### config.mk
export PLATFORM = ihp-sg13g2
export DESIGN_NAME = mem_access_stage
export DESIGN_NICKNAME = d
export VERILOG_FILES = /design/src/rtl/mem_stage_pkg.sv /design/src/rtl/mem_watchdog.sv /design/src/rtl/mem_access_stage.sv
export SDC_FILE = /design/constraint.sdc
export NUM_CORES = 1
export LEC_CHECK = 0
export BUFFER_PORTS_ARGS = -buffer_cell sg13g2_buf_2
export CORE_MARGIN = 20
export CORE_UTILIZATION = 30
export DETAILED_ROUTE_END_ITERATION = 10
export HOLD_SLACK_MARGIN = 0.1
export SLEW_MARGIN = 30
export SYNTH_ARGS = -nofsm -noshare
export SYNTH_HDL_FRONTEND = slang
export SYNTH_HIERARCHICAL = 1
export SYNTH_SLANG_ARGS = --single-unit
### constraint.sdc
create_clock -name clk -period 0.91 [get_ports clk]
set_input_delay 0.0455 -clock clk [delete_from_list [all_inputs] [get_ports clk]]
set_output_delay 0.0455 -clock clk [all_outputs]
set_load 0.02 [all_outputs]
### src/rtl/mem_stage_pkg.sv
// Shared definitions for the memory-access pipeline stage: FSM state type and
// the default watchdog limit.
package mem_stage_pkg;

    typedef logic [1:0] state_t;

    localparam state_t IDLE = 2'd0;
    localparam state_t BUSY = 2'd1;
    localparam state_t DONE = 2'd2;

    localparam int unsigned MEM_TIMEOUT_DEFAULT = 255;

endpackage

### src/rtl/mem_watchdog.sv
// BUSY-cycle counter for the memory stage; flags expiry on the last allowed
// BUSY cycle so the stage can leave BUSY on the following edge.
module mem_watchdog
    import mem_stage_pkg::*;
#(
    parameter int unsigned TIMEOUT_CYCLES = MEM_TIMEOUT_DEFAULT
) (
    input  logic clk,
    input  logic reset,
    input  logic busy,
    output logic expired
);

    localparam int unsigned W = $clog2(TIMEOUT_CYCLES + 1);

    logic [W-1:0] count;

    always_ff @(posedge clk or negedge reset) begin
        if (!reset) begin
            count <= '0;
        end else if (busy) begin
            count <= count + 1'b1;
        end else begin
            count <= '0;
        end
    end

    assign expired = busy && (count == W'(TIMEOUT_CYCLES - 1));

endmodule

### src/rtl/mem_access_stage.sv
// MEM pipeline stage: ALU ops pass straight through, loads/stores stall the
// pipe while a registered request handshakes with data memory.
// Optional BUSY watchdog enabled by defining MEM_TIMEOUT_EN.
module mem_access_stage
    import mem_stage_pkg::*;
#(
    parameter int unsigned TIMEOUT_CYCLES = MEM_TIMEOUT_DEFAULT
) (
    input  logic        clk,
    input  logic        reset,
    input  logic        valid_in,
    input  logic        MemRead_in,
    input  logic        MemWrite_in,
    input  logic        RegWrite_in,
    input  logic        MemtoReg_in,
    input  logic [31:0] ALU_result_in,
    input  logic [31:0] write_data_in,
    input  logic [4:0]  EX_MEM_RegisterRd_in,
    output logic        dmem_req,
    output logic        dmem_we,
    output logic [31:0] dmem_addr,
    output logic [31:0] dmem_wdata,
    input  logic [31:0] dmem_rdata,
    input  logic        dmem_ack,
    output logic        RegWrite_out,
    output logic        MemtoReg_out,
    output logic [31:0] D_MEM_read_data_out,
    output logic [31:0] D_MEM_read_addr_out,
    output logic [4:0]  EX_MEM_RegisterRd_out,
    output logic        stall_out,
    output logic        mem_error
);

    state_t      state;
    logic        lat_regwrite, lat_memtoreg, lat_we, req_q;
    logic [31:0] lat_addr, lat_wdata, cap_data;
    logic [4:0]  lat_rd;
    logic        mem_op, timeout;

    assign mem_op = valid_in & (MemRead_in | MemWrite_in);

`ifdef MEM_TIMEOUT_EN
    logic err_q;

    mem_watchdog #(.TIMEOUT_CYCLES(TIMEOUT_CYCLES)) u_watchdog (
        .clk     (clk),
        .reset   (reset),
        .busy    (state == BUSY),
        .expired (timeout)
    );

    // Raised on the edge that leaves BUSY by timeout, so it lines up with DONE.
    always_ff @(posedge clk or negedge reset) begin
        if (!reset) begin
            err_q <= 1'b0;
        end else begin
            err_q <= (state == BUSY) & ~dmem_ack & timeout;
        end
    end

    assign mem_error = err_q;
`else
    assign timeout   = 1'b0;
    assign mem_error = 1'b0 & (TIMEOUT_CYCLES == 0);
`endif

    always_ff @(posedge clk or negedge reset) begin
        if (!reset) begin
            state        <= IDLE;
            req_q        <= 1'b0;
            lat_regwrite <= 1'b0;
            lat_memtoreg <= 1'b0;
            lat_we       <= 1'b0;
            lat_addr     <= '0;
            lat_wdata    <= '0;
            lat_rd       <= '0;
            cap_data     <= '0;
        end else begin
            case (state)
                IDLE: if (mem_op) begin
                    lat_regwrite <= RegWrite_in;
                    lat_memtoreg <= MemtoReg_in;
                    lat_we       <= MemWrite_in;
                    lat_addr     <= ALU_result_in;
                    lat_wdata    <= write_data_in;
                    lat_rd       <= EX_MEM_RegisterRd_in;
                    req_q        <= 1'b1;
                    state        <= BUSY;
                end
                BUSY: if (dmem_ack) begin
                    cap_data <= lat_we ? '0 : dmem_rdata;
                    req_q    <= 1'b0;
                    state    <= DONE;
                end else if (timeout) begin
                    cap_data <= '0;
                    req_q    <= 1'b0;
                    state    <= DONE;
                end
                DONE:    state <= IDLE;
                default: state <= IDLE;
            endcase
        end
    end

    assign dmem_req   = req_q;
    assign dmem_we    = lat_we;
    assign dmem_addr  = lat_addr;
    assign dmem_wdata = lat_wdata;

    always_comb begin
        RegWrite_out          = 1'b0;
        MemtoReg_out          = 1'b0;
        D_MEM_read_data_out   = '0;
        D_MEM_read_addr_out   = '0;
        EX_MEM_RegisterRd_out = '0;
        stall_out             = 1'b0;
        case (state)
            IDLE: if (valid_in) begin
                RegWrite_out          = RegWrite_in & ~(MemRead_in | MemWrite_in);
                MemtoReg_out          = MemtoReg_in;
                D_MEM_read_addr_out   = ALU_result_in;
                EX_MEM_RegisterRd_out = EX_MEM_RegisterRd_in;
                stall_out             = mem_op;
            end
            BUSY: begin
                MemtoReg_out          = lat_memtoreg;
                D_MEM_read_addr_out   = lat_addr;
                EX_MEM_RegisterRd_out = lat_rd;
                stall_out             = 1'b1;
            end
            DONE: begin
                RegWrite_out          = lat_regwrite & ~mem_error;
                MemtoReg_out          = lat_memtoreg;
                D_MEM_read_data_out   = cap_data;
                D_MEM_read_addr_out   = lat_addr;
                EX_MEM_RegisterRd_out = lat_rd;
            end
            default: ;
        endcase
    end

endmodule

* Word level (Yosys, flattened, before mapping)
Cells that the tools add are included.
** Storage, ports and cells
- Register bits :: 107
- Bits of input ports :: 109
- Word-level logic and storage cells :: 43
** Cells by class
- Equal/unequal tests :: 4
- Multiplexer cells :: 19
- Bitwise logic cells :: 4
- Reduce and logical (&&, ||, !) cells :: 7
** Operator list (number)
- $mux 32 :: 4
- $pmux 32 s2 :: 1
- $pmux 5 s2 :: 1
- $pmux 1 s2 :: 4
- $reduce_and 2->1 :: 3
- $mux 1 :: 5
- $mux 5 :: 1
- $mux 2 :: 2
- $ne 2x2->1 const B :: 2
- $pmux 2 s2 :: 1
- $reduce_and 3->1 :: 1
- $and 1x1->1 :: 2
- $eq 2x1->1 const B :: 1
- $eq 2x2->1 const B :: 1
- $logic_not 2->1 :: 1
- $reduce_bool 2->1 :: 1
- $reduce_or 2->1 :: 1
- $not 1->1 :: 1
- $or 1x1->1 :: 1

* Longest topological paths before layout
Gate-level depths: netlist (run 1).
- Depth in word-level cells :: 5
- Mapped depth :: 7
- Mapped depth without buffers :: 3

* Least setup slack after synthesis (run 1)
No wires, ideal clock.
- Path type :: register to register
- Start :: reg state[0]
- End :: reg lat_wdata[10], in the netlist dmem_wdata[10]
- Arrival time :: 785 ps
- Data required time :: 788 ps
- Slack :: 3 ps
- Cell stages (with the launch flop) :: 7
- Buffers on the path :: 3
- Cells stage by stage :: dfrbpq_1 -> buf_8 -> nor2_2 -> and3_1 -> buf_8 -> buf_8 -> mux2_1
** Between the ends
- Word-level cells in the longest chain between the ends :: 2
** RTL lines
- start, declared :: line mem_access_stage.sv:34 : state_t state;
- start signal, assigned :: line mem_access_stage.sv:69 : state <= IDLE;
- start signal, assigned :: line mem_access_stage.sv:88 : state <= BUSY;
- start signal, assigned :: line mem_access_stage.sv:93 : state <= DONE;
- $logic_not 2->1 :: line mem_access_stage.sv:79 : case (state)
- $reduce_and 2->1 (no source line)
- end signal, assigned :: line mem_access_stage.sv:85 : lat_wdata <= write_data_in;
- end, declared :: line mem_access_stage.sv:36 : logic [31:0] lat_addr, lat_wdata, cap_data;
No other way between the ends.
A chain may end at the register's enable or synchronous reset.

* Worst setup path after layout (run 1)
- Start :: reg state[1]
- End :: out D_MEM_read_addr_out[25]
** Between the ends
- Word-level cells in the longest chain between the ends :: 3
- Elaborated cells between the ends (all ways) :: 5
- Classes of those cells :: 2 x eq/ne; 1 x mux; 2 x reduce/logical
** RTL lines
- $eq 2x1->1 / $eq 2x2->1 (equally long branches) :: line mem_access_stage.sv:117 : case (state)
- $reduce_or 2->1 (no source line)
- $pmux 32 s2 * :: line mem_access_stage.sv:117
- end, declared :: line mem_access_stage.sv:28 : output logic [31:0] D_MEM_read_addr_out,
Every way passes the cells marked *; elsewhere a longest branch is shown, timed or not.

==> results of run 1 <==
==> final cells by class <==
type | instances | share of cell area [%]
Timing Repair Buffer | 448 | 39.4
Sequential cell | 107 | 33.4
Multi-Input combinational cell | 293 | 20.7
Clock buffer | 17 | 4.78
Inverter | 41 | 1.42
Clock inverter | 5 | 0.173
Tie cell | 1 | 0.0462
==> power by group <==
| part | internal [mW] | switching (mW) | total (mW) |
|---|---|---|---|
| sequential | 8.70 | 0.744 | 9.45 |
| combinational | 3.19 | 2.97 | 6.16 |
| clock | 2.65 | 1.34 | 3.99 |
| total | 14.5 | 5.06 | 19.6 |
==> stage by stage <==
stage                     hold WS (ns)  setup WS, ns
after floorplan                  0.127       0.00293
after global placement           0.210        -0.116
after detailed placement         0.213        -0.152
after CTS                        0.110        -0.309
after global routing             0.123        -0.410
final                            0.114        -0.307
==> critical path, stage by stage, from the launching register on <==
cell and delay [ns]:
dfrbpq_2 0.20, buf_8 0.08, xor2_1 0.12, buf_4 0.15, buf_8 0.09, nand2_1 0.05, o21ai_1 0.06, buf_2 0.13
==> synth_stat cells, types with 2 or more instances <==
| cell type | count |
|---|---|
| o21ai_1 | 73 |
| buf_8 | 5 |
| inv_1 | 41 |
| mux2_1 | 71 |
| dfrbpq_1 | 107 |
| nand2_1 | 104 |
| buf_2 | 8 |
| nand3_1 | 2 |
| buf_4 | 4 |
| buf_16 | 3 |
| buf_1 | 14 |
| or2_1 | 2 |
| and2_1 | 32 |
==> flip-flops by register name (all words and copies together) (netlist names) <==
signal / count
dmem_req: 1
state: 2
lat_regwrite: 1
cap_data: 32
lat_rd: 5
dmem_wdata: 32
lat_memtoreg: 1
dmem_addr: 32
dmem_we: 1
==> per-layer routing <==
layer   GRT usage [%]  share of wire [%]  wire length (microns)  up-vias
Metal3           11.4                 41                  11200       84
Metal4              0                2.2                    584        0
Metal2           20.1                 57                  15300     2217
Metal1              -                  -                      -     2498
Metal5              0                  0                      0        -
==> what timing repair did <==
| item | 4_1_cts | 5_1_grt |
|---|---|---|
| setup buffers | 11 | 6 |
| hold endpoints to repair | 107 | 0 |
| pin swaps | 11 | 40 |
| gates cloned | 0 | 0 |
| gates resized for setup | 75 | 52 |
| hold buffers | 107 | 0 |
| setup endpoints to repair | 156 | 175 |
==> cell families after synthesis <==
group / synth area share, %
compound gates: 7.53
xor+xnor: 0.160
buf+inv: 7.81
flops: 57.7
mux: 14.2
other cells: 0.0799
simple gates: 12.6
==> worst paths after layout <==
kind / startpoint / end / slack (ns) / cells past startpoint
max in group asynchronous: reset / cap_data[3] / 0.16 / 5
worst max-delay path: state[1] / D_MEM_read_addr_out[25] / -0.31 / 7
min in group clk: valid_in / state[0] / 0.17 / 5
worst max register to register: state[0] / cap_data[8] / -0.11 / 7
worst min register to register: cap_data[24] / cap_data[24] / 0.28 / 2
worst min-delay path: reset / dmem_addr[4] / 0.11 / 2
==> impl_metrics.toml, run 1 <==
[run_status]
status = "finished, violations left"
violations = "fanout limit, setup timing"

[finish]
multi_input_area_sq_um = 3260
drive_gt1_share_pct = 40.8
finalNonFillerCells = 912
antenna_cells = 0
fin_nets = 1018
fillers = 1541
register_area_sq_um = 5250
layout_commonest_cell = "buf_2"
post-route-util_pct = 53.1
area_growth_pct = 72.7
mostFrequentLayoutCells = "246 x buf_2, 107 x dlygate4sd3_1, 105 x dfrbpq_1"
finalInstanceArea_sq_um = 15700

[drt]
wl_per_cell_microns = 29.7
dr.pass1.iters = 4
drc_errors = 0
ant_nets = 0
first_iter_violations = 216
routed_wl_microns = 27100
vias_per_cell = 5.26
num_vias = 4799

[clocking]
cts.clk_slew.worst_paths_ns = 0.03
numCtsBuffers = 17
clock-root-buffer = "buf_8"
htree_levels = 4
clock-sinks = 107
clockBufferDepth = 2
clk_latency_ns = 0.30
cts_tree = "done"

[global_route]
grt_max_degree = 17
grt_pass1_vias = 5018
grt_use_total_pct = 7.64
grt_pass1_wl_microns = 38500
antenna_found_initial = 0
grt-ovfl-total = 0

[power]
power_density_nw_per_um2 = 1250
p_leak_nw = 1050
total_power_mw = 19.6
ir_drop_mv = 21.1

[die]
die-height_microns = 214
ios = 248
dieWidth_microns = 214
tap_cells = 0
core_region_area_sq_um = 29600
row_count = 45
start_util_pct = 30.7
die-area_sq_um = 45800

[yosys]
ys.flop_type = "dfrbpq_1"
postSynthAreaPerCell_sq_um = 19.1
synthTopCellsByArea = "dfrbpq_1 58%, mux2_1 14%, nand2_1 8.3%, o21ai_1 7.3%, and2_1 3.2%"
synth_nets = 585
synth_seq_cells = 107
synthCells = 476
ys_warn_count = 3
synth_cell_types = 23
netlist.top_cell.by_area = "dfrbpq_1"
yosysSeqAreaShare_pct = 57.7
syn-cell-area_sq_um = 9090
synth_top_cell_area_share_pct = 57.7

[timing]
finalMaxSlewViolations = 0
drv_fanout = 1
setup_viol = 176
finalCriticalPeriod_ns = 1.22
tightest_slew_ns = 0.249
skew_ns = 0.00371
fin_ws_ns = -0.307
final_hold_viol_count = 0
fmax_mhz = 821
fin_tns_setup_ns = -23.81
period_share_pct = 134
rsz0062_at_grt = "yes"
maxSlewHeadroom_pct = 90.1

[worst_setup_path]
startpoint_type = "flop"
cp.required_ns = 0.86
cp_max_fo = 8
path_class = "reg2out"
crit_arrival_ns = 1.17
cp-end-kind = "primary output"

[placement]
place_congestion = 0.585
dp.cells = 769
place_area_sq_um = 11900
numPortBuffers = 246
dp_hpwl_microns = 19500

[job]
cap_violations = 0

[hold_path]
hp-class = "in2async"
Note: power is estimated with default switching activity, not from simulation.
==> inputs of run 2 (changes only) <==
- SKIP_CTS_REPAIR_TIMING: not set -> 1
==> run 2 against run 1 <==
  * The flow still finishes with violations (fanout limit, setup timing)
  * Hold slack improved by 0.010 ns
  * Sequential share of layout area increased by 0.55 points
  * Critical endpoint is now D_MEM_read_data_out[30]
  * Clock skew increased by 0.00087 ns
  * Register-to-register slack about the same
  * Design area decreased by 1.6%
  * Critical path depth increased by 1
  * Critical path type unchanged
  * Final cell count unchanged
==> impl_metrics.toml, run 2 (synthesis gave the netlist of run 1 again) <==
[run_status]
status = "finished, violations left"
violations = "fanout limit, setup timing"

[drt]
first_iter_violations = 185
num_vias = 4828
routed-wl-metal4_microns = 698
vias_per_cell = 5.29
dr.pass1.iters = 4
wl_metal3_microns = 11200
routed_wl_microns = 27000
drc_errors = 0
wl_metal2_microns = 15100
wl_per_cell_microns = 29.6
ant_nets = 0

[finish]
fillers = 1557
post-route-util_pct = 52.2
layout_commonest_cell = "buf_2"
finalNonFillerCells = 912
mostFrequentLayoutCells = "251 x buf_2, 107 x dlygate4sd3_1, 105 x dfrbpq_1"
area_growth_pct = 69.9
drive_gt1_share_pct = 41.1
antenna_cells = 0
register_area_sq_um = 5250
fin_nets = 1018
multi_input_area_sq_um = 3270

[worst_setup_path]
crit_arrival_ns = 1.21
reg2reg_depth = 6
r2r_slack_ns = -0.11
cp-end-kind = "primary output"
path_class = "reg2out"
crit_family = "buffers and inverters"
startpoint = "state[1]"
cpMaxStageDelayCell = "dfrbpq_2"
cp_max_fo = 6
startpoint_type = "flop"
cpPeakStageDelay_ns = 0.20
cp.depth = 8
path_buf_inv = 6
critPathCapture = "D_MEM_read_data_out[30]"
crit-reg2reg-launch = "state[0]"
worst_r2r_endpoint = "dmem_wdata[7]"
crit_top_cell = "buf_8"
cp.required_ns = 0.86
cp_cell_sequence = "buf_8, buf_1, nor2b_2, buf_8, buf_8, buf_8, and2_1, buf_2"

[timing]
fin_ws_ns = -0.345
maxSlewHeadroom_pct = 90.8
fmax_mhz = 797
skew_ns = 0.00458
tightest_slew_ns = 0.230
finalCriticalPeriod_ns = 1.26
final_hold_viol_count = 0
finalMaxSlewViolations = 0
rsz0062_at_grt = "yes"
fin_tns_setup_ns = -26.34
period_share_pct = 138
timing.hold.ws_ns = 0.124
setup_viol = 175
drv_fanout = 1

[die]
start_util_pct = 30.7
dieWidth_microns = 214
ios = 248
die-height_microns = 214
tap_cells = 0
die-area_sq_um = 45800
core_region_area_sq_um = 29600
row_count = 45

[global_route]
grt-ovfl-total = 0
grt_pass1_wl_microns = 33200
antenna_found_initial = 0
grt_max_degree = 17
grt_use_total_pct = 6.61
grt_pass1_vias = 4497

[clocking]
clk_latency_ns = 0.30
clock-sinks = 107
cts_tree = "done"
cts.clk_slew.worst_paths_ns = 0.03
clock-root-buffer = "buf_8"
numCtsBuffers = 17
clockBufferDepth = 2
htree_levels = 4

[placement]
dp.cells = 769
dp_hpwl_microns = 19500
place_congestion = 0.585
numPortBuffers = 246

[job]
cap_violations = 0

[power]
p_leak_nw = 1060
power_density_nw_per_um2 = 1270
ir_drop_mv = 18.7

[hold_path]
hp-class = "in2async"
run 2: changes by cell type in the layout (fill, tap and decap cells not counted), moves of 5 or more:
cell,before,now
buf_16,36,26
nand2_1,72,67
nand2_2,32,37
buf_8,45,52
buf_2,246,251
run 2: worst min path at each step:
stage	from	to	slack, ns	cells past startpoint
final	reset	dmem_addr[4]	0.12	2
after global routing	reset	dmem_addr[22]	0.12	2
after CTS	dmem_rdata[10]	cap_data[10]	-0.11	3
after detailed placement	dmem_ack	state[0]	0.21	2
after global placement	dmem_ack	state[0]	0.21	2
after floorplan	dmem_ack	state[0]	0.13	1
run 2: final cells by class:
| type | instances | share of cell area (%) |
|---|---|---|
| repair buffers | 448 | 38.3 |
| clock inverters | 5 | 0.176 |
| inverters | 41 | 1.45 |
| flip-flops and latches | 107 | 34.0 |
| multi-input cells | 293 | 21.2 |
| clock buffers | 17 | 4.85 |
| tie cells | 1 | 0.0470 |
run 2: routing by layer:
metal / share of wire [%] / GRT usage (%) / vias to the layer above
Metal4: 2.6 / 0 / 0
Metal5: 0 / 0 / -
Metal2: 56 / 15.8 / 2212
Metal1: - / - / 2502
Metal3: 41 / 11.2 / 114
run 2: report_power, final:
part	total, mW	switching (mW)	internal (mW)
Combinational	6.13	2.98	3.16
Sequential	9.44	0.742	8.70
Clock	3.99	1.35	2.65
Total	19.6	5.06	14.5
run 2: per-stage QoR:
step | power (mW) | setup WS (ns) | cell area, sq um
after global placement | 14.5 | -0.116 | 11900
after floorplan | 12.1 | 0.00293 | 9090
after detailed placement | 14.6 | -0.152 | 11900
after CTS | 18.6 | -0.435 | 12700
final | 19.6 | -0.345 | 15400
after global routing | 20.4 | -0.425 | 15400
==> inputs of run 3 (changes only) <==
- CORE_UTILIZATION: 30 -> 44
- PLACE_DENSITY: not set -> 0.78
==> run 3 against run 2 <==
  * Highest routed layer unchanged
  * Wire length decreased by 1.7%
  * Critical endpoint is now D_MEM_read_addr_out[2]
  * Final cell count did not move
  * The flow still finishes with violations (fanout limit, setup timing)
  * Count of clock-buffer cells in the layout did not move
==> impl_metrics.toml, run 3 (synthesis gave the netlist of run 1 again) <==
[die]
die-height_microns = 184
core_region_area_sq_um = 20100
ios = 248
tap_cells = 0
dieWidth_microns = 184
row_count = 37
die-area_sq_um = 33800
start_util_pct = 45.3

[drt]
first_iter_violations = 342
drc_errors = 0
ant_nets = 0
routed_wl_microns = 26500
dr.pass1.iters = 4
vias_per_cell = 5.46
wl_per_cell_microns = 29.1
num_vias = 4980

[worst_setup_path]
cpPeakStageDelay_ns = 0.20
crit_family = "buffers and inverters"
path_buf_inv = 4
r2r_slack_ns = -0.10
path_class = "reg2out"
cp-end-kind = "primary output"
startpoint_type = "flop"
cp.required_ns = 0.86
crit-reg2reg-launch = "state[0]"
cpMaxStageDelayCell = "dfrbpq_2"
crit_top_cell = "buf_8"
cp_max_fo = 8
worst_r2r_endpoint = "dmem_wdata[13]"
cp_cell_sequence = "buf_8, xor2_1, buf_8, buf_8, nand2_1, o21ai_1, buf_2"
reg2reg_depth = 6
crit_arrival_ns = 1.20

[global_route]
grt-ovfl-total = 0
grt_max_degree = 17
antenna_found_initial = 0
grt_pass1_wl_microns = 32900
grt_use_total_pct = 8.71
grt_pass1_vias = 4642

[placement]
numPortBuffers = 246
place_worst_setup_slack_ns = -0.0428
dp_hpwl_microns = 18700
dp.cells = 771
place_congestion = 0.615

[clocking]
clock-sinks = 107
clk_latency_ns = 0.29
clockBufferDepth = 2
cts_tree = "done"
htree_levels = 4
cts.clk_slew.worst_paths_ns = 0.03
clock-root-buffer = "buf_8"
numCtsBuffers = 17

[timing]
rsz0062_at_grt = "yes"
skew_ns = 0.00771
final_hold_viol_count = 0
finalCriticalPeriod_ns = 1.25
finalMaxSlewViolations = 0
setup_viol = 136
fin_ws_ns = -0.335
tightest_slew_ns = 0.224
drv_fanout = 1
maxSlewHeadroom_pct = 91.1
period_share_pct = 137
fmax_mhz = 803

[hold_path]
worstHoldPathCells = 4
hold_path_end = "dmem_req"
hp-class = "in2reg"
worstHoldStart = "valid_in"

[run_status]
violations = "fanout limit, setup timing"
status = "finished, violations left"

[power]
power_density_nw_per_um2 = 1290
ir_drop_mv = 12.7
p_leak_nw = 496
total_power_mw = 19.3

[finish]
antenna_cells = 0
post-route-util_pct = 74.3
finalNonFillerCells = 912
fin_nets = 1018
fillers = 778
drive_gt1_share_pct = 37.2
area_growth_pct = 64.1
mostFrequentLayoutCells = "258 x buf_2, 107 x dlygate4sd3_1, 105 x dfrbpq_1"
layout_commonest_cell = "buf_2"

[job]
cap_violations = 0
[run 3: worst max-delay path by stage]
| stage | slack, ns | from | to | cells after the start |
|---|---|---|---|---|
| detailed placement | -0.04 | state[1] | dmem_wdata[3] | 5 |
| global route | -0.42 | state[1] | D_MEM_read_addr_out[24] | 7 |
| floorplan | 0.003 | state[0] | dmem_wdata[10] | 6 |
| CTS | -0.35 | state[1] | D_MEM_read_addr_out[9] | 7 |
| finish | -0.34 | state[1] | D_MEM_read_addr_out[2] | 7 |
| global placement | -0.02 | state[1] | dmem_wdata[11] | 5 |
[run 3: area by class of cell]
cell class | instances | area, sq um | share of cell area (%)
Clock buffer | 17 | 749 | 5.03
Clock inverter | 5 | 27.2 | 0.183
Inverter | 41 | 223 | 1.50
Multi-Input combinational cell | 293 | 3160 | 21.2
Sequential cell | 107 | 5250 | 35.2
Tie cell | 1 | 7.26 | 0.0487
Timing Repair Buffer | 448 | 5500 | 36.9
[run 3: worst min-delay path: stages]
cell and delay [ns]:
buf_2 0.08, and3_2 0.12, buf_8 0.09, a21o_1 0.07
[run 3: routing by layer]
metal	track usage [%]	wire (microns)	up-vias
Metal1	-	-	2495
Metal2	21.6	14800	2343
Metal3	14.1	10900	142
Metal4	0	881	0
Metal5	0	0	-
[run 3: through the flow]
| stage | setup TNS [ns] | hold slack [ns] | area, sq um |
|---|---|---|---|
| after floorplan | 0 | 0.127 | 9090 |
| after global placement | -0.691 | 0.200 | 12000 |
| after detailed placement | -1.74 | 0.215 | 12000 |
| after CTS | -23.15 | -0.0912 | 12700 |
| after global routing | -30.95 | 0.142 | 14900 |
| final | -23.42 | 0.151 | 14900 |
[run 3: power breakdown]
part / switching (mW) / total (mW) / internal [mW]
clock network: 1.34 / 3.99 / 2.65
logic: 2.92 / 5.85 / 2.93
registers: 0.730 / 9.43 / 8.70
total: 5.00 / 19.3 / 14.3
